### config.mk
export PLATFORM = asap7
export DESIGN_NAME = mem_access_unit
export DESIGN_NICKNAME = d
export VERILOG_FILES = /design/src/rtl/lsu_pkg.sv /design/src/rtl/lsu_load_ext.sv /design/src/rtl/mem_access_unit.sv
export SDC_FILE = /design/constraint.sdc
export NUM_CORES = 1
export LEC_CHECK = 0
export ABC_CLOCK_PERIOD_IN_PS = 260
export BUFFER_PORTS_ARGS = -buffer_cell BUFx2_ASAP7_75t_R
export CORE_UTILIZATION = 40
export CORNER = BC
export DETAILED_ROUTE_END_ITERATION = 6
export GPL_TIMING_DRIVEN = 0
export PLACE_DENSITY = 0.68
export SLEW_MARGIN = 25
export SYNTH_ARGS = -nofsm -noshare
export SYNTH_HDL_FRONTEND = slang
export SYNTH_SLANG_ARGS = --single-unit
### constraint.sdc
# times in ps, capacitances in fF
create_clock -name clk -period 260 [get_ports clk]
set_clock_uncertainty 20 [all_clocks]
set_input_delay 52 -clock clk [delete_from_list [all_inputs] [get_ports clk]]
set_output_delay 52 -clock clk [all_outputs]
set_load 0.5 [all_outputs]
### src/rtl/lsu_pkg.sv
// lsu_pkg: funct3 encodings, FSM states and the misalignment check shared by the load/store unit
package lsu_pkg;
  localparam logic [2:0] F3_B  = 3'b000;
  localparam logic [2:0] F3_H  = 3'b001;
  localparam logic [2:0] F3_W  = 3'b010;
  localparam logic [2:0] F3_BU = 3'b100;
  localparam logic [2:0] F3_HU = 3'b101;
  typedef enum logic [1:0] {IDLE, ISSUE, CAPTURE, RESP} state_t;
  function automatic logic misaligned(input logic [2:0] f3, input logic we, input logic [1:0] a);
    case (f3)
      F3_B:    return 1'b0;
      F3_H:    return a == 2'b11;
      F3_W:    return a != 2'b00;
      F3_BU:   return we;
      F3_HU:   return we | (a == 2'b11);
      default: return 1'b1;
    endcase
  endfunction
endpackage

### src/rtl/lsu_load_ext.sv
// lsu_load_ext: sign/zero extends a right-aligned RAM load word according to funct3
import lsu_pkg::*;
module lsu_load_ext (
  input  logic [2:0]  funct3,
  input  logic [31:0] raw,
  output logic [31:0] ext
);
  assign ext = funct3 == F3_B  ? {{24{raw[7]}}, raw[7:0]}   :
               funct3 == F3_H  ? {{16{raw[15]}}, raw[15:0]} :
               funct3 == F3_BU ? {24'b0, raw[7:0]}          :
               funct3 == F3_HU ? {16'b0, raw[15:0]}         : raw;
endmodule

### src/rtl/mem_access_unit.sv
// mem_access_unit: single-outstanding load/store initiator to a byte-enabled RAM; optional trap via LSU_MISALIGN_TRAP_EN
import lsu_pkg::*;
module mem_access_unit #(
  parameter int ADDR_WIDTH = 32,
  parameter int DATA_WIDTH = 32
) (
  input  logic                  clk,
  input  logic                  rstn,
  input  logic                  req_valid,
  output logic                  req_ready,
  input  logic                  req_we,
  input  logic [2:0]            req_funct3,
  input  logic [ADDR_WIDTH-1:0] req_addr,
  input  logic [DATA_WIDTH-1:0] req_wdata,
  input  logic [4:0]            req_rd,
  output logic                  resp_valid,
  input  logic                  resp_ready,
  output logic [DATA_WIDTH-1:0] resp_rdata,
  output logic [4:0]            resp_rd,
  output logic                  resp_err,
  output logic [2:0]            mem_rwtyp,
  output logic [ADDR_WIDTH-1:0] mem_addr,
  output logic [DATA_WIDTH-1:0] mem_data,
  output logic                  mem_wren,
  output logic                  mem_rden,
  input  logic [DATA_WIDTH-1:0] mem_q
);
  state_t state, nxt;
  logic we_q;
  logic bad;
  logic [31:0] ext;
  lsu_load_ext u_ext (.funct3(mem_rwtyp), .raw(mem_q), .ext(ext));
`ifdef LSU_MISALIGN_TRAP_EN
  assign bad = misaligned(mem_rwtyp, we_q, mem_addr[1:0]);
`else
  assign bad = 1'b0;
`endif
  // state register; reset aborts any in-flight access
  always_ff @(posedge clk or negedge rstn) begin
    if (!rstn) state <= IDLE;
    else       state <= nxt;
  end
  // next state and strobes; RAM strobes only ever fire in ISSUE and are suppressed for trapped requests
  always_comb begin
    nxt = state;
    req_ready = 1'b0;
    resp_valid = 1'b0;
    mem_wren = 1'b0;
    mem_rden = 1'b0;
    case (state)
      IDLE: begin
        req_ready = rstn;
        nxt = (req_valid && rstn) ? ISSUE : IDLE;
      end
      ISSUE: begin
        mem_wren = we_q & ~bad;
        mem_rden = ~we_q & ~bad;
        nxt = (we_q || bad) ? RESP : CAPTURE;
      end
      CAPTURE: nxt = RESP;
      default: begin
        resp_valid = 1'b1;
        nxt = resp_ready ? IDLE : RESP;
      end
    endcase
  end
  // request capture on accept, error latch in ISSUE, extended load data in CAPTURE
  always_ff @(posedge clk or negedge rstn) begin
    if (!rstn) begin
      we_q <= 1'b0;
      resp_rd <= '0;
      mem_rwtyp <= '0;
      mem_addr <= '0;
      mem_data <= '0;
      resp_rdata <= '0;
      resp_err <= 1'b0;
    end else begin
      if (req_valid && req_ready) begin
        we_q <= req_we;
        resp_rd <= req_rd;
        mem_rwtyp <= req_funct3;
        mem_addr <= req_addr;
        mem_data <= req_wdata;
        resp_rdata <= '0;
        resp_err <= 1'b0;
      end
      if (state == ISSUE) resp_err <= bad;
      if (state == CAPTURE) resp_rdata <= ext;
    end
  end
endmodule

* Word level (Yosys, flattened, before mapping)
Index checks and enable logic that the tools add are counted.
** Word-level totals
- Bits in registers :: 108
- Bits of input ports :: 109
- Output and inout port bits :: 109
- Word-level logic and storage cells :: 37
** Cells by class
- Equality and inequality tests :: 5
- Multiplexer cells :: 16
- Bitwise operators :: 1
- Reductions and logical operators :: 7
** Operators by type and width (number)
- $mux 32 :: 6
- $mux 1 :: 8
- $eq 3x3->1 const B :: 2
- $pmux 2 s3 :: 1
- $reduce_bool 2->1 :: 2
- $eq 3x1->1 const B :: 1
- $logic_not 3->1 :: 1
- $reduce_or 3->1 :: 1
- $eq 2x1->1 const B :: 1
- $eq 2x2->1 const B :: 1
- $logic_and 1x1->1 :: 2
- $logic_not 2->1 :: 1
- $mux 2 :: 1
- $not 1->1 :: 1

* Depth between registers and ports, before layout
Gate-level depths: netlist (run 1).
- Depth after elaboration :: 6
- Depth in mapped cells :: 5
- Depth with buffers taken out :: 4

* Hierarchy
From an unflattened synthesis (run 1), not the netlist that was laid out.
** Unflattened totals
- Cells, all modules :: 479
- Area, all modules :: 72.258 µm²
** By module, submodules not included
- mem_access_unit :: times used 1, cells an instance 435, area an instance 67.593 µm², sequential area each 40.562 µm²
- lsu_load_ext :: times used 1, cells an instance 44, area an instance 4.666 µm², sequential area each 0.000 µm²

* Worst setup path after synthesis (run 1)
OpenSTA, ideal clock, no wires.
- Path type :: register to output
- Start point :: reg state[1]
- End point :: out req_ready
- Data arrival time :: 114.6 ps
- Slack :: 73.4 ps
- Stages on the path, launching flop included :: 4
- Buffers on the path :: 2
- Cells stage by stage :: DFFASRHQNx1 -> AND3x4 -> BUFx6f -> BUFx4f
** Between the ends
- Cells in the longest elaborated chain, start to end :: 2
** Ends and longest elaborated chain
- start, declared :: RTL line mem_access_unit.sv:28 : state_t state, nxt;
- start signal, assigned :: RTL line mem_access_unit.sv:41 : else state <= nxt;
- $logic_not 2->1 :: RTL line mem_access_unit.sv:50 : case (state)
- $mux 1 :: RTL line mem_access_unit.sv:50
- end, declared :: RTL line mem_access_unit.sv:10 : output logic req_ready,
Every way passes these cells.

* Final worst setup path (run 1)
- Start point :: in rstn
- End point :: out req_ready
** Between the ends
- Cells in the longest elaborated chain, start to end :: 1
** Ends and longest elaborated chain
- start, declared :: RTL line mem_access_unit.sv:8 : input logic rstn,
- $mux 1 :: RTL line mem_access_unit.sv:50
Every way passes these cells.

==> results.cfg, run 1 <==
[global_route]
grt_pass1_wl_um = 2916
grt_pass1_vias = 5851
grt_max_degree = 39
grt_overflow = 0
grt_use_total_pct = 9.487

[clocking]
cts_sinks = 107
cts_root_buffer = BUFx4
cts_tree = done
numCtsBuffers = 9
cts_max_level = 3
clk_pin_slew_ps = 22
clock_path_buffers = 2
insertion_delay_ps = 49

[layout]
ff_latch_area_um2 = 40.56
diodes = 0
layout.nets = 980
fillers = 939
multi_input_area_um2 = 23.59
postLayoutCellArea_um2 = 100.4
drive_gt1_share_pct = 45.89
syn_to_final_growth_pct = 39.76

[pwr]
p_leak_nw = 46.28
worst_ir_drop_vdd_v = 0.006486
clock_power_share_pct = 12.6
p_sw_share_pct = 31.61
pwr-share-seq_pct = 37.7
power_mw = 3.090
p_sw_mw = 0.9769
comb_power_share_pct = 49.7
power.internal_mw = 2.113
p_per_area_mw_per_mm2 = 30770

[timing]
fmax_mhz = 3987
worstMarginPinSlew_ps = 131.6
finalSetupViolations = 0
finalCritPeriodShare_pct = 96.48
relSlewSlack_pct = 58.89
final_hold_viol_count = 0
setup_ws_ps = 9.161
maxSlewViolCount = 0
period_minus_slack_ps = 250.8

[detailed_routing]
drc = 0
via_count = 6080
drtAntennaViolNets = 0
drtIter0Drc = 131
dr.pass1.iters = 4
wl_m2_um = 677
m3_length_um = 878
wl_um = 1894
via_per_inst = 6.242
wl_m4_um = 203
avgRoutedWirePerCell_um = 1.945

[synthesis]
synth_adder_area_share_pct = 0
synth_xor_area_share_pct = 0
ys_ff_latch = 107
ys_warn_count = 1
synth.cell_area_um2 = 71.87
yosysTopAreaCellShare_pct = 56.44
synth-simple-area-share_pct = 12.78
netlist_instances = 503
synth_comb_area_leader = compound AO/OA/AOI/OAI gates
synthDistinctLibCells = 21
synth_top_cell_by_area = DFFASRHQNx1
netlist_top_cells_area = DFFASRHQNx1, AND3x1, AO21x2
avgSynthCellArea_um2 = 0.1429
yosysSeqAreaShare_pct = 56.44
synth_compound_gate_area_share_pct = 19.90

[worst_setup_path]
crit_type = in -> out
rr_worst_depth = 6
cp-end-kind = output port
cp.required_ps = 188
timing.rr.start = state[1]$_DFF_PN0_
path_max_fanout = 39
cp-start-kind = input pin
ff2ff_setup_slack_ps = 28
worst_ep_arrival_time_ps = 179
rr_endpoint = mem_data[19]$_DFFE_PN0P_

[worst_hold_path]
hold_path_depth = 3
min_to = mem_data[13]$_DFFE_PN0P_
hp-class = in -> reg
hp-start = req_wdata[13]

[floorplanning]
core_um2 = 176.5
io-pin-count = 218
die_x_um = 15.40
dieArea_um2 = 237.3
rows = 49
initial_utilization_pct = 40.73
die_h_um = 15.40

[placement]
gp_congestion = 0.5766
placed_area_um2 = 95.76
dp_hpwl_um = 1416
io_buffers = 216
pre_cts_ws_ps = -51.50

[flow_run]
drv_cap = 0

[outcome]
outcome = finished, final reports clean
[state kept, by name, summed over array words and instances, names as in the netlist]
register,count
mem_addr,32
mem_data,32
mem_rwtyp,3
resp_rd,5
resp_rdata,32
state,2
we_q,1
[Yosys cell counts]
library cell,count
BUFx6f,2
AO21x2,73
OR2x2,1
NAND2x2,1
OR3x1,1
TIELOx1,1
NOR2x1,1
BUFx4f,2
INVx1,106
BUFx3,12
AOI21x1,1
AND2x2,3
BUFx2,20
AND3x4,1
TIEHIx1,1
NAND2x1,3
INVx2,1
AO21x1,56
DFFASRHQNx1,107
AND3x1,92
OA21x2,18
[worst max-delay path, cell delays in order]
cell and delay [ps]:
BUFx2 14, BUFx12f 14, BUFx16f 14, BUFx16f 16, AND3x4 38, BUFx3 16
[cell families (layout without fill, tap and decap cells)]
group	after synthesis	in the layout
buf+inv	143	409
compound gates	148	148
flops	107	107
simple gates	103	104
other cells	2	108
[power groups by stage]
stage | Combinational, mW | Clock (mW) | Sequential [mW]
after floorplan | 1.01 | 0 | 1.17
after global placement | 1.50 | 0 | 1.19
after detailed placement | 1.52 | 0 | 1.18
after CTS | 1.54 | 0.394 | 1.16
after global routing | 1.61 | 0.412 | 1.18
final | 1.53 | 0.390 | 1.17
[placed cells by master (no fill, tap or decap), drive strengths merged]
master,Yosys,layout
INV,107,109
NAND2,4,4
AND3,93,94
OR3,1,1
OR2,1,1
AO21,129,129
DFFASRHQN,107,107
OA21,18,18
TIEHI,1,107
NOR2,1,1
BUF,36,300
AOI21,1,1
AND2,3,3
TIELO,1,1
[layer usage]
layer  GRT usage (%)  vias up
M5             4.880        2
M1                 -     2239
M7                 0        -
M4             3.114      127
M2             20.87     3242
M3             18.07      468
M6                 0        2
[repair_timing]
item	in CTS	in global routing
setup buffers	2	0
pin swaps	1	1
hold endpoints to repair	49	16
gates resized for setup	5	3
setup endpoints to repair	1	2
gates cloned	1	1
hold buffers	15	16
[through the flow]
stage | hold slack, ps | setup TNS [ps] | utilization, % | instances
global placement | 28.29 | -12444 | 53.90 | 923
global route | 0.02254 | -0.6188 | 56.92 | 974
CTS | 0.1065 | 0 | 56.23 | 958
detailed placement | 27.95 | -3861 | 54.27 | 925
finish | 2.675 | 0 | 56.92 | 974
floorplan | 15.10 | 0 | - | 609
[cell type report]
cell class,instances,area share [%]
clock inverter,2,0.1597
tie,108,4.703
timing repair buffer,252,19.12
tap,98,2.845
buffer,34,2.758
clock buffer,14,1.858
multi-input combinational,252,23.49
inverter,107,4.689
sequential,107,40.38
[worst max path at each step]
stage,from,endpoint,slack [ps],depth (start not counted)
detailed placement,rstn,req_ready,-51,7
finish,rstn,req_ready,9,6
CTS,rstn,req_ready,3,7
global route,rstn,req_ready,-0.6,6
global placement,rstn,req_ready,-132,5
floorplan,state[1]$_DFF_PN0_,req_ready,73,3
(Power assumes the default switching activity.)
==> inputs of run 2 (changes only) <==
--- a/config.mk
+++ b/config.mk
@@ -12,6 +12,7 @@
 export DETAILED_ROUTE_END_ITERATION = 6
 export GPL_TIMING_DRIVEN = 0
 export PLACE_DENSITY = 0.68
+export REMOVE_ABC_BUFFERS = 1
 export SLEW_MARGIN = 25
 export SYNTH_ARGS = -nofsm -noshare
 export SYNTH_HDL_FRONTEND = slang
==> run 2 against run 1 <==
Global-route usage fell by 0.11 points; wire length is 0.26% lower; register-to-register slack worse by 16 ps; worst setup slack improved by 0.34 ps; sequential power is essentially flat; critical path type is now reg -> out; clock-buffer cell count shrank 2; sequential share of layout area grew 0.083 points; final area decreased by 0.20%; maximum frequency increased by 0.14%; cell count fell by 0.21%; die area unchanged; critical endpoint is now mem_rwtyp[1]; first-iteration DRC count decreased by 11%.
==> results.cfg, run 2 (synthesized netlist as in run 1, its figures left out) <==
[layout]
postLayoutCellArea_um2 = 100.2
syn_to_final_growth_pct = 39.48
layout.nets = 978
layout_common_cells = BUFx2, DFFASRHQNx1, TIEHIx1
diodes = 0
mostFrequentLayoutCell = BUFx2
fillers = 953
drive_gt1_share_pct = 45.54
top_regs = mem_addr (32), mem_data (32), resp_rdata (32)
final_util_pct = 56.80

[floorplanning]
dieArea_um2 = 237.3
io-pin-count = 218
core_um2 = 176.5
die_x_um = 15.40
die_h_um = 15.40
initial_utilization_pct = 40.73
rows = 49

[worst_setup_path]
cp-start-kind = flip-flop
max_stage_delay_ps = 53
path_max_fanout = 18
cp-end-kind = output port
crit_type = reg -> out
cp.required_ps = 188
cpMaxStageDelayCell = DFFASRHQNx1
crit_chain = INVx1 > BUFx2
worst_ep_arrival_time_ps = 178

[clocking]
insertion_delay_ps = 49
cts_root_buffer = BUFx4
clk_pin_slew_ps = 23
clock_path_buffers = 2
numCtsBuffers = 9
cts_sinks = 107
cts_tree = done
cts_max_level = 3

[timing]
finalSetupViolations = 0
period_minus_slack_ps = 250.5
maxSlewViolCount = 0
fmax_mhz = 3992
setup_ws_ps = 9.505
finalCritPeriodShare_pct = 96.34
worstMarginPinSlew_ps = 172.5
relSlewSlack_pct = 46.10
final_hold_viol_count = 0
fin_hold_ws_ps = 1.828
grt_setup_unrepaired = false

[placement]
gp_congestion = 0.5655
placed_area_um2 = 93.57
io_buffers = 216
dp_hpwl_um = 1273
pre_cts_ws_ps = -79.38

[detailed_routing]
wl_um = 1889
drtAntennaViolNets = 0
drc = 0
dr.pass1.iters = 4
avgRoutedWirePerCell_um = 1.943
via_count = 6101
drtIter0Drc = 117
via_per_inst = 6.277

[worst_hold_path]
hp-class = in -> reg

[pwr]
worst_ir_drop_vdd_v = 0.007133
p_per_area_mw_per_mm2 = 30530
power_mw = 3.060
p_leak_nw = 46.09

[global_route]
grt_use_total_pct = 9.382
grt_pass1_vias = 5665
grt_max_degree = 76
grt_overflow = 0
grt_pass1_wl_um = 2900

[outcome]
outcome = finished, final reports clean

[flow_run]
drv_cap = 0
[run 2: metrics by stage]
stage	instances	setup TNS, ps
final	972	0
after global routing	972	0
after detailed placement	892	-5579
after global placement	887	-27623
after CTS	934	0
after floorplan	573	-3773
[run 2: routing by layer]
| layer | global-route usage, % | wire length [µm] |
|---|---|---|
| M6 | 0 | 0 |
| M7 | 0 | 0 |
| M5 | 3.728 | 94 |
| M2 | 20.96 | 665 |
| M3 | 16.43 | 828 |
| M4 | 5.657 | 301 |
[run 2: final timing paths]
path                                               to                     start  slack, ps  cells after the start
hold reg to reg               mem_data[6]$_DFFE_PN0P_   mem_data[6]$_DFFE_PN0P_         28                      2
setup / recovery                         mem_rwtyp[1]  mem_rwtyp[1]$_DFFE_PN0P_         10                      2
setup reg to reg           resp_rdata[15]$_DFFE_PN0P_        state[1]$_DFF_PN0_         12                      5
max in group asynchronous     mem_addr[4]$_DFFE_PN0P_                      rstn        133                      5
min in group asynchronous    mem_data[21]$_DFFE_PN0P_                      rstn          5                      3
hold / removal               mem_addr[14]$_DFFE_PN0P_              req_addr[14]          2                      3
[run 2: worst max-delay path: cells and delay by family, from the launching register on]
kind | cells | cell delay, ps
buf+inv | 2 | 72
flops | 1 | 53
[run 2: area by class of cell]
cell class / instances / area (µm²) / share of cell area, %
repair buffers: 282 / 21.75 / 21.70
well taps: 98 / 2.858 / 2.851
flip-flops and latches: 107 / 40.56 / 40.47
clock buffers: 12 / 1.502 / 1.498
clock inverters: 4 / 0.3645 / 0.3636
multi-input cells: 254 / 23.78 / 23.72
tie cells: 108 / 4.724 / 4.713
inverters: 107 / 4.695 / 4.684
[run 2: what timing repair did]
item	CTS	global route
setup endpoints to repair	88	28
pin swaps	2	0
setup buffers	1	2
resized for setup	1	0
hold buffers	22	36
cloned	3	0
hold endpoints to repair	43	36
[run 2: report_power, final]
| group | internal [mW] | total (mW) | switching (mW) |
|---|---|---|---|
| clock network | 0.155 | 0.367 | 0.213 |
| registers | 1.05 | 1.16 | 0.106 |
| logic | 0.868 | 1.53 | 0.664 |
| total | 2.08 | 3.06 | 0.983 |
==> inputs of run 3 (changes only) <==
--- a/config.mk
+++ b/config.mk
@@ -5,13 +5,14 @@
 export SDC_FILE = /design/constraint.sdc
 export NUM_CORES = 1
 export LEC_CHECK = 0
+export ABC_AREA = 1
 export ABC_CLOCK_PERIOD_IN_PS = 260
 export BUFFER_PORTS_ARGS = -buffer_cell BUFx2_ASAP7_75t_R
 export CORE_UTILIZATION = 40
 export CORNER = BC
 export DETAILED_ROUTE_END_ITERATION = 6
 export GPL_TIMING_DRIVEN = 0
-export PLACE_DENSITY = 0.68
+export PLACE_DENSITY = 0.67
 export REMOVE_ABC_BUFFERS = 1
 export SLEW_MARGIN = 25
 export SYNTH_ARGS = -nofsm -noshare
==> run 3 against run 2 <==
Non-clock buffer count is 20 higher; maximum frequency is 1.2% higher; combinational power is 5% higher; sequential power is 3% lower; register-to-register slack better by 6 ps; clock-buffer cell count is 1 lower; synthesized cell count is 5.8% higher; cell count is 5.5% higher; via count is 4.1% higher; synthesized area is 7.4% higher; worst setup slack better by 2.9 ps; die area is 6.5% higher; critical path type unchanged; largest cell class unchanged.
==> results.cfg, run 3 <==
[worst_setup_path]
crit_chain = AND3x4 > BUFx2
crit_family = flip-flops
cp.required_ps = 188
path_buf_inv = 1
worst_ep_arrival_time_ps = 176
max_stage_delay_ps = 59
cpMaxStageDelayCell = DFFASRHQNx1
cp-start-kind = flip-flop
cp-end-kind = output port
crit_type = reg -> out
path_max_fanout = 20

[detailed_routing]
wl_um = 1960
avgRoutedWirePerCell_um = 1.912
drc = 0
dr.pass1.iters = 4
wl_m2_um = 709
wl_m4_um = 340
drtIter0Drc = 113
via_per_inst = 6.194
drtAntennaViolNets = 0
m3_length_um = 823
via_count = 6349

[layout]
diodes = 0
fillers = 1030
drive_gt1_share_pct = 38.35
syn_to_final_growth_pct = 37.39
layout.nets = 1027
mostFrequentLayoutCell = BUFx2
top_regs = mem_addr (32), mem_data (32), resp_rdata (32)
layout_common_cells = BUFx2, DFFASRHQNx1, TIEHIx1

[synthesis]
avgSynthCellArea_um2 = 0.1451
synth_top_cell_by_area = DFFASRHQNx1
async_flop_share_pct = 100.0
synth.cell_area_um2 = 77.22
synth_common_cells = DFFASRHQNx1, INVx1, AND3x1, AO21x1, OAI21x1
yosysTopAreaCellShare_pct = 52.53
yosysSeqAreaShare_pct = 52.53
synthDistinctLibCells = 25
ys_warn_count = 1
ys_ff_latch = 107
synth.most_common_cell = DFFASRHQNx1
netlist_instances = 532
ys.flop_type = DFFASRHQNx1
netlist_top_cells_area = DFFASRHQNx1, OAI21x1, AND3x1

[placement]
gp_congestion = 0.5487
io_buffers = 216
dp_hpwl_um = 1275

[clocking]
clk_pin_slew_ps = 24
cts_root_buffer = BUFx4
clock_path_buffers = 2
cts_max_level = 3
cts_sinks = 107
insertion_delay_ps = 51
cts_tree = done
numCtsBuffers = 9

[global_route]
grt_max_degree = 78
grt_pass1_wl_um = 2983
grt_overflow = 0
grt_use_total_pct = 9.377
grt_pass1_vias = 5914

[timing]
maxSlewViolCount = 0
fmax_mhz = 4040
worstMarginPinSlew_ps = 166.8
grt_setup_unrepaired = false
finalSetupViolations = 0
fin_hold_ws_ps = 2.066
fin_setup_tns_ps = 0
period_minus_slack_ps = 247.6
final_hold_viol_count = 0
finalCritPeriodShare_pct = 95.21
relSlewSlack_pct = 47.87

[pwr]
p_per_area_mw_per_mm2 = 29180
worst_ir_drop_vdd_v = 0.008499
p_leak_nw = 46.47

[floorplanning]
rows = 51
die_h_um = 15.89
core_um2 = 190.4
dieArea_um2 = 252.6
die_x_um = 15.89
initial_utilization_pct = 40.56
io-pin-count = 218

[outcome]
outcome = finished, final reports clean

[flow_run]
drv_cap = 0

[worst_hold_path]
hp-class = in -> reg
-- run 3: cell types whose count changed after synthesis, sizes merged, moves of 3 or more --
cell and delta:
NOR2 +3, OAI21 +65, AND3 -16, AO22 +8, OA21 -18, AOI21 +16
AO21 -47, INV +4, NAND2 +16
-- run 3: tightest hold or removal path, delay by kind of cell --
kind,cells,cell delay (ps)
buf+inv,1,11
compound gates,1,12
simple gates,1,11
-- run 3: final cells by class --
type	instances	area, µm²	area share [%]
Clock buffer	11	1.268	1.196
Clock inverter	5	0.7436	0.7009
Inverter	111	5.016	4.728
Multi-Input combinational cell	279	28.05	26.44
Sequential cell	107	40.56	38.24
Tap cell	102	2.974	2.804
Tie cell	108	4.724	4.453
Timing Repair Buffer	302	22.74	21.44
-- run 3: logic make-up (layout without fill, tap and decap cells) --
family / after synthesis / in the layout / synth area share (%)
AO/OA/AOI/OAI: 172 / 172 / 23.34
buffers and inverters: 148 / 429 / 11.59
flip-flops: 107 / 107 / 52.53
AND/OR/NAND/NOR: 103 / 107 / 12.42
other: 2 / 108 / 0.1133
-- run 3: timing repair --
item                                    in CTS  in global routing
hold endpoints to repair                    84                 21
pin swaps                                    2                  0
resized for setup                            2                  0
endpoints found under the setup margin     101                  1
hold buffers                                57                 21
setup buffers                                4                  1
cloned                                       4                  0
-- run 3: where the power goes --
| group | internal, mW | total [mW] | switching, mW |
|---|---|---|---|
| Sequential | 1.01 | 1.12 | 0.111 |
| Clock | 0.135 | 0.362 | 0.226 |
| Combinational | 0.735 | 1.61 | 0.876 |
| Total | 1.88 | 3.10 | 1.21 |
-- run 3: metrics by stage --
step	area [µm²]	setup slack [ps]	util, %	power [mW]	std cells
6_report	106.1	12.45	55.73	3.096	1025
5_1_grt	106.1	7.362	55.73	3.218	1025
4_1_cts	104.5	3.973	54.88	3.099	1003
3_5_place_dp	97.44	-107.5	51.19	2.704	922
3_3_place_gp	96.64	-244.8	50.77	2.693	919
2_1_floorplan	77.92	-23.82	-	2.170	601
-- run 3: path summary, 6_finish.rpt --
kind / from / slack, ps / endpoint / cells past startpoint
setup / recovery: state[1]$_DFF_PN0_ / 12 / req_ready / 2
hold / removal: req_wdata[30] / 2 / mem_data[30]$_DFFE_PN0P_ / 3
setup reg to reg: state[1]$_DFF_PN0_ / 18 / resp_rdata[13]$_DFFE_PN0P_ / 5
hold reg to reg: resp_rdata[14]$_DFFE_PN0P_ / 18 / resp_rdata[14]$_DFFE_PN0P_ / 1
max in group asynchronous: rstn / 162 / resp_rdata[13]$_DFFE_PN0P_ / 3
min in group asynchronous: rstn / 8 / resp_rdata[28]$_DFFE_PN0P_ / 3
-- run 3: metal layers --
metal | GRT usage, % | up-vias | part of all wire, %
M7 | 0 | - | 0
M6 | 0 | 0 | 0
M5 | 2.994 | 2 | 4.4
M4 | 6.496 | 102 | 17
M3 | 16.15 | 506 | 42
M2 | 21.21 | 3363 | 36
M1 | - | 2376 | -
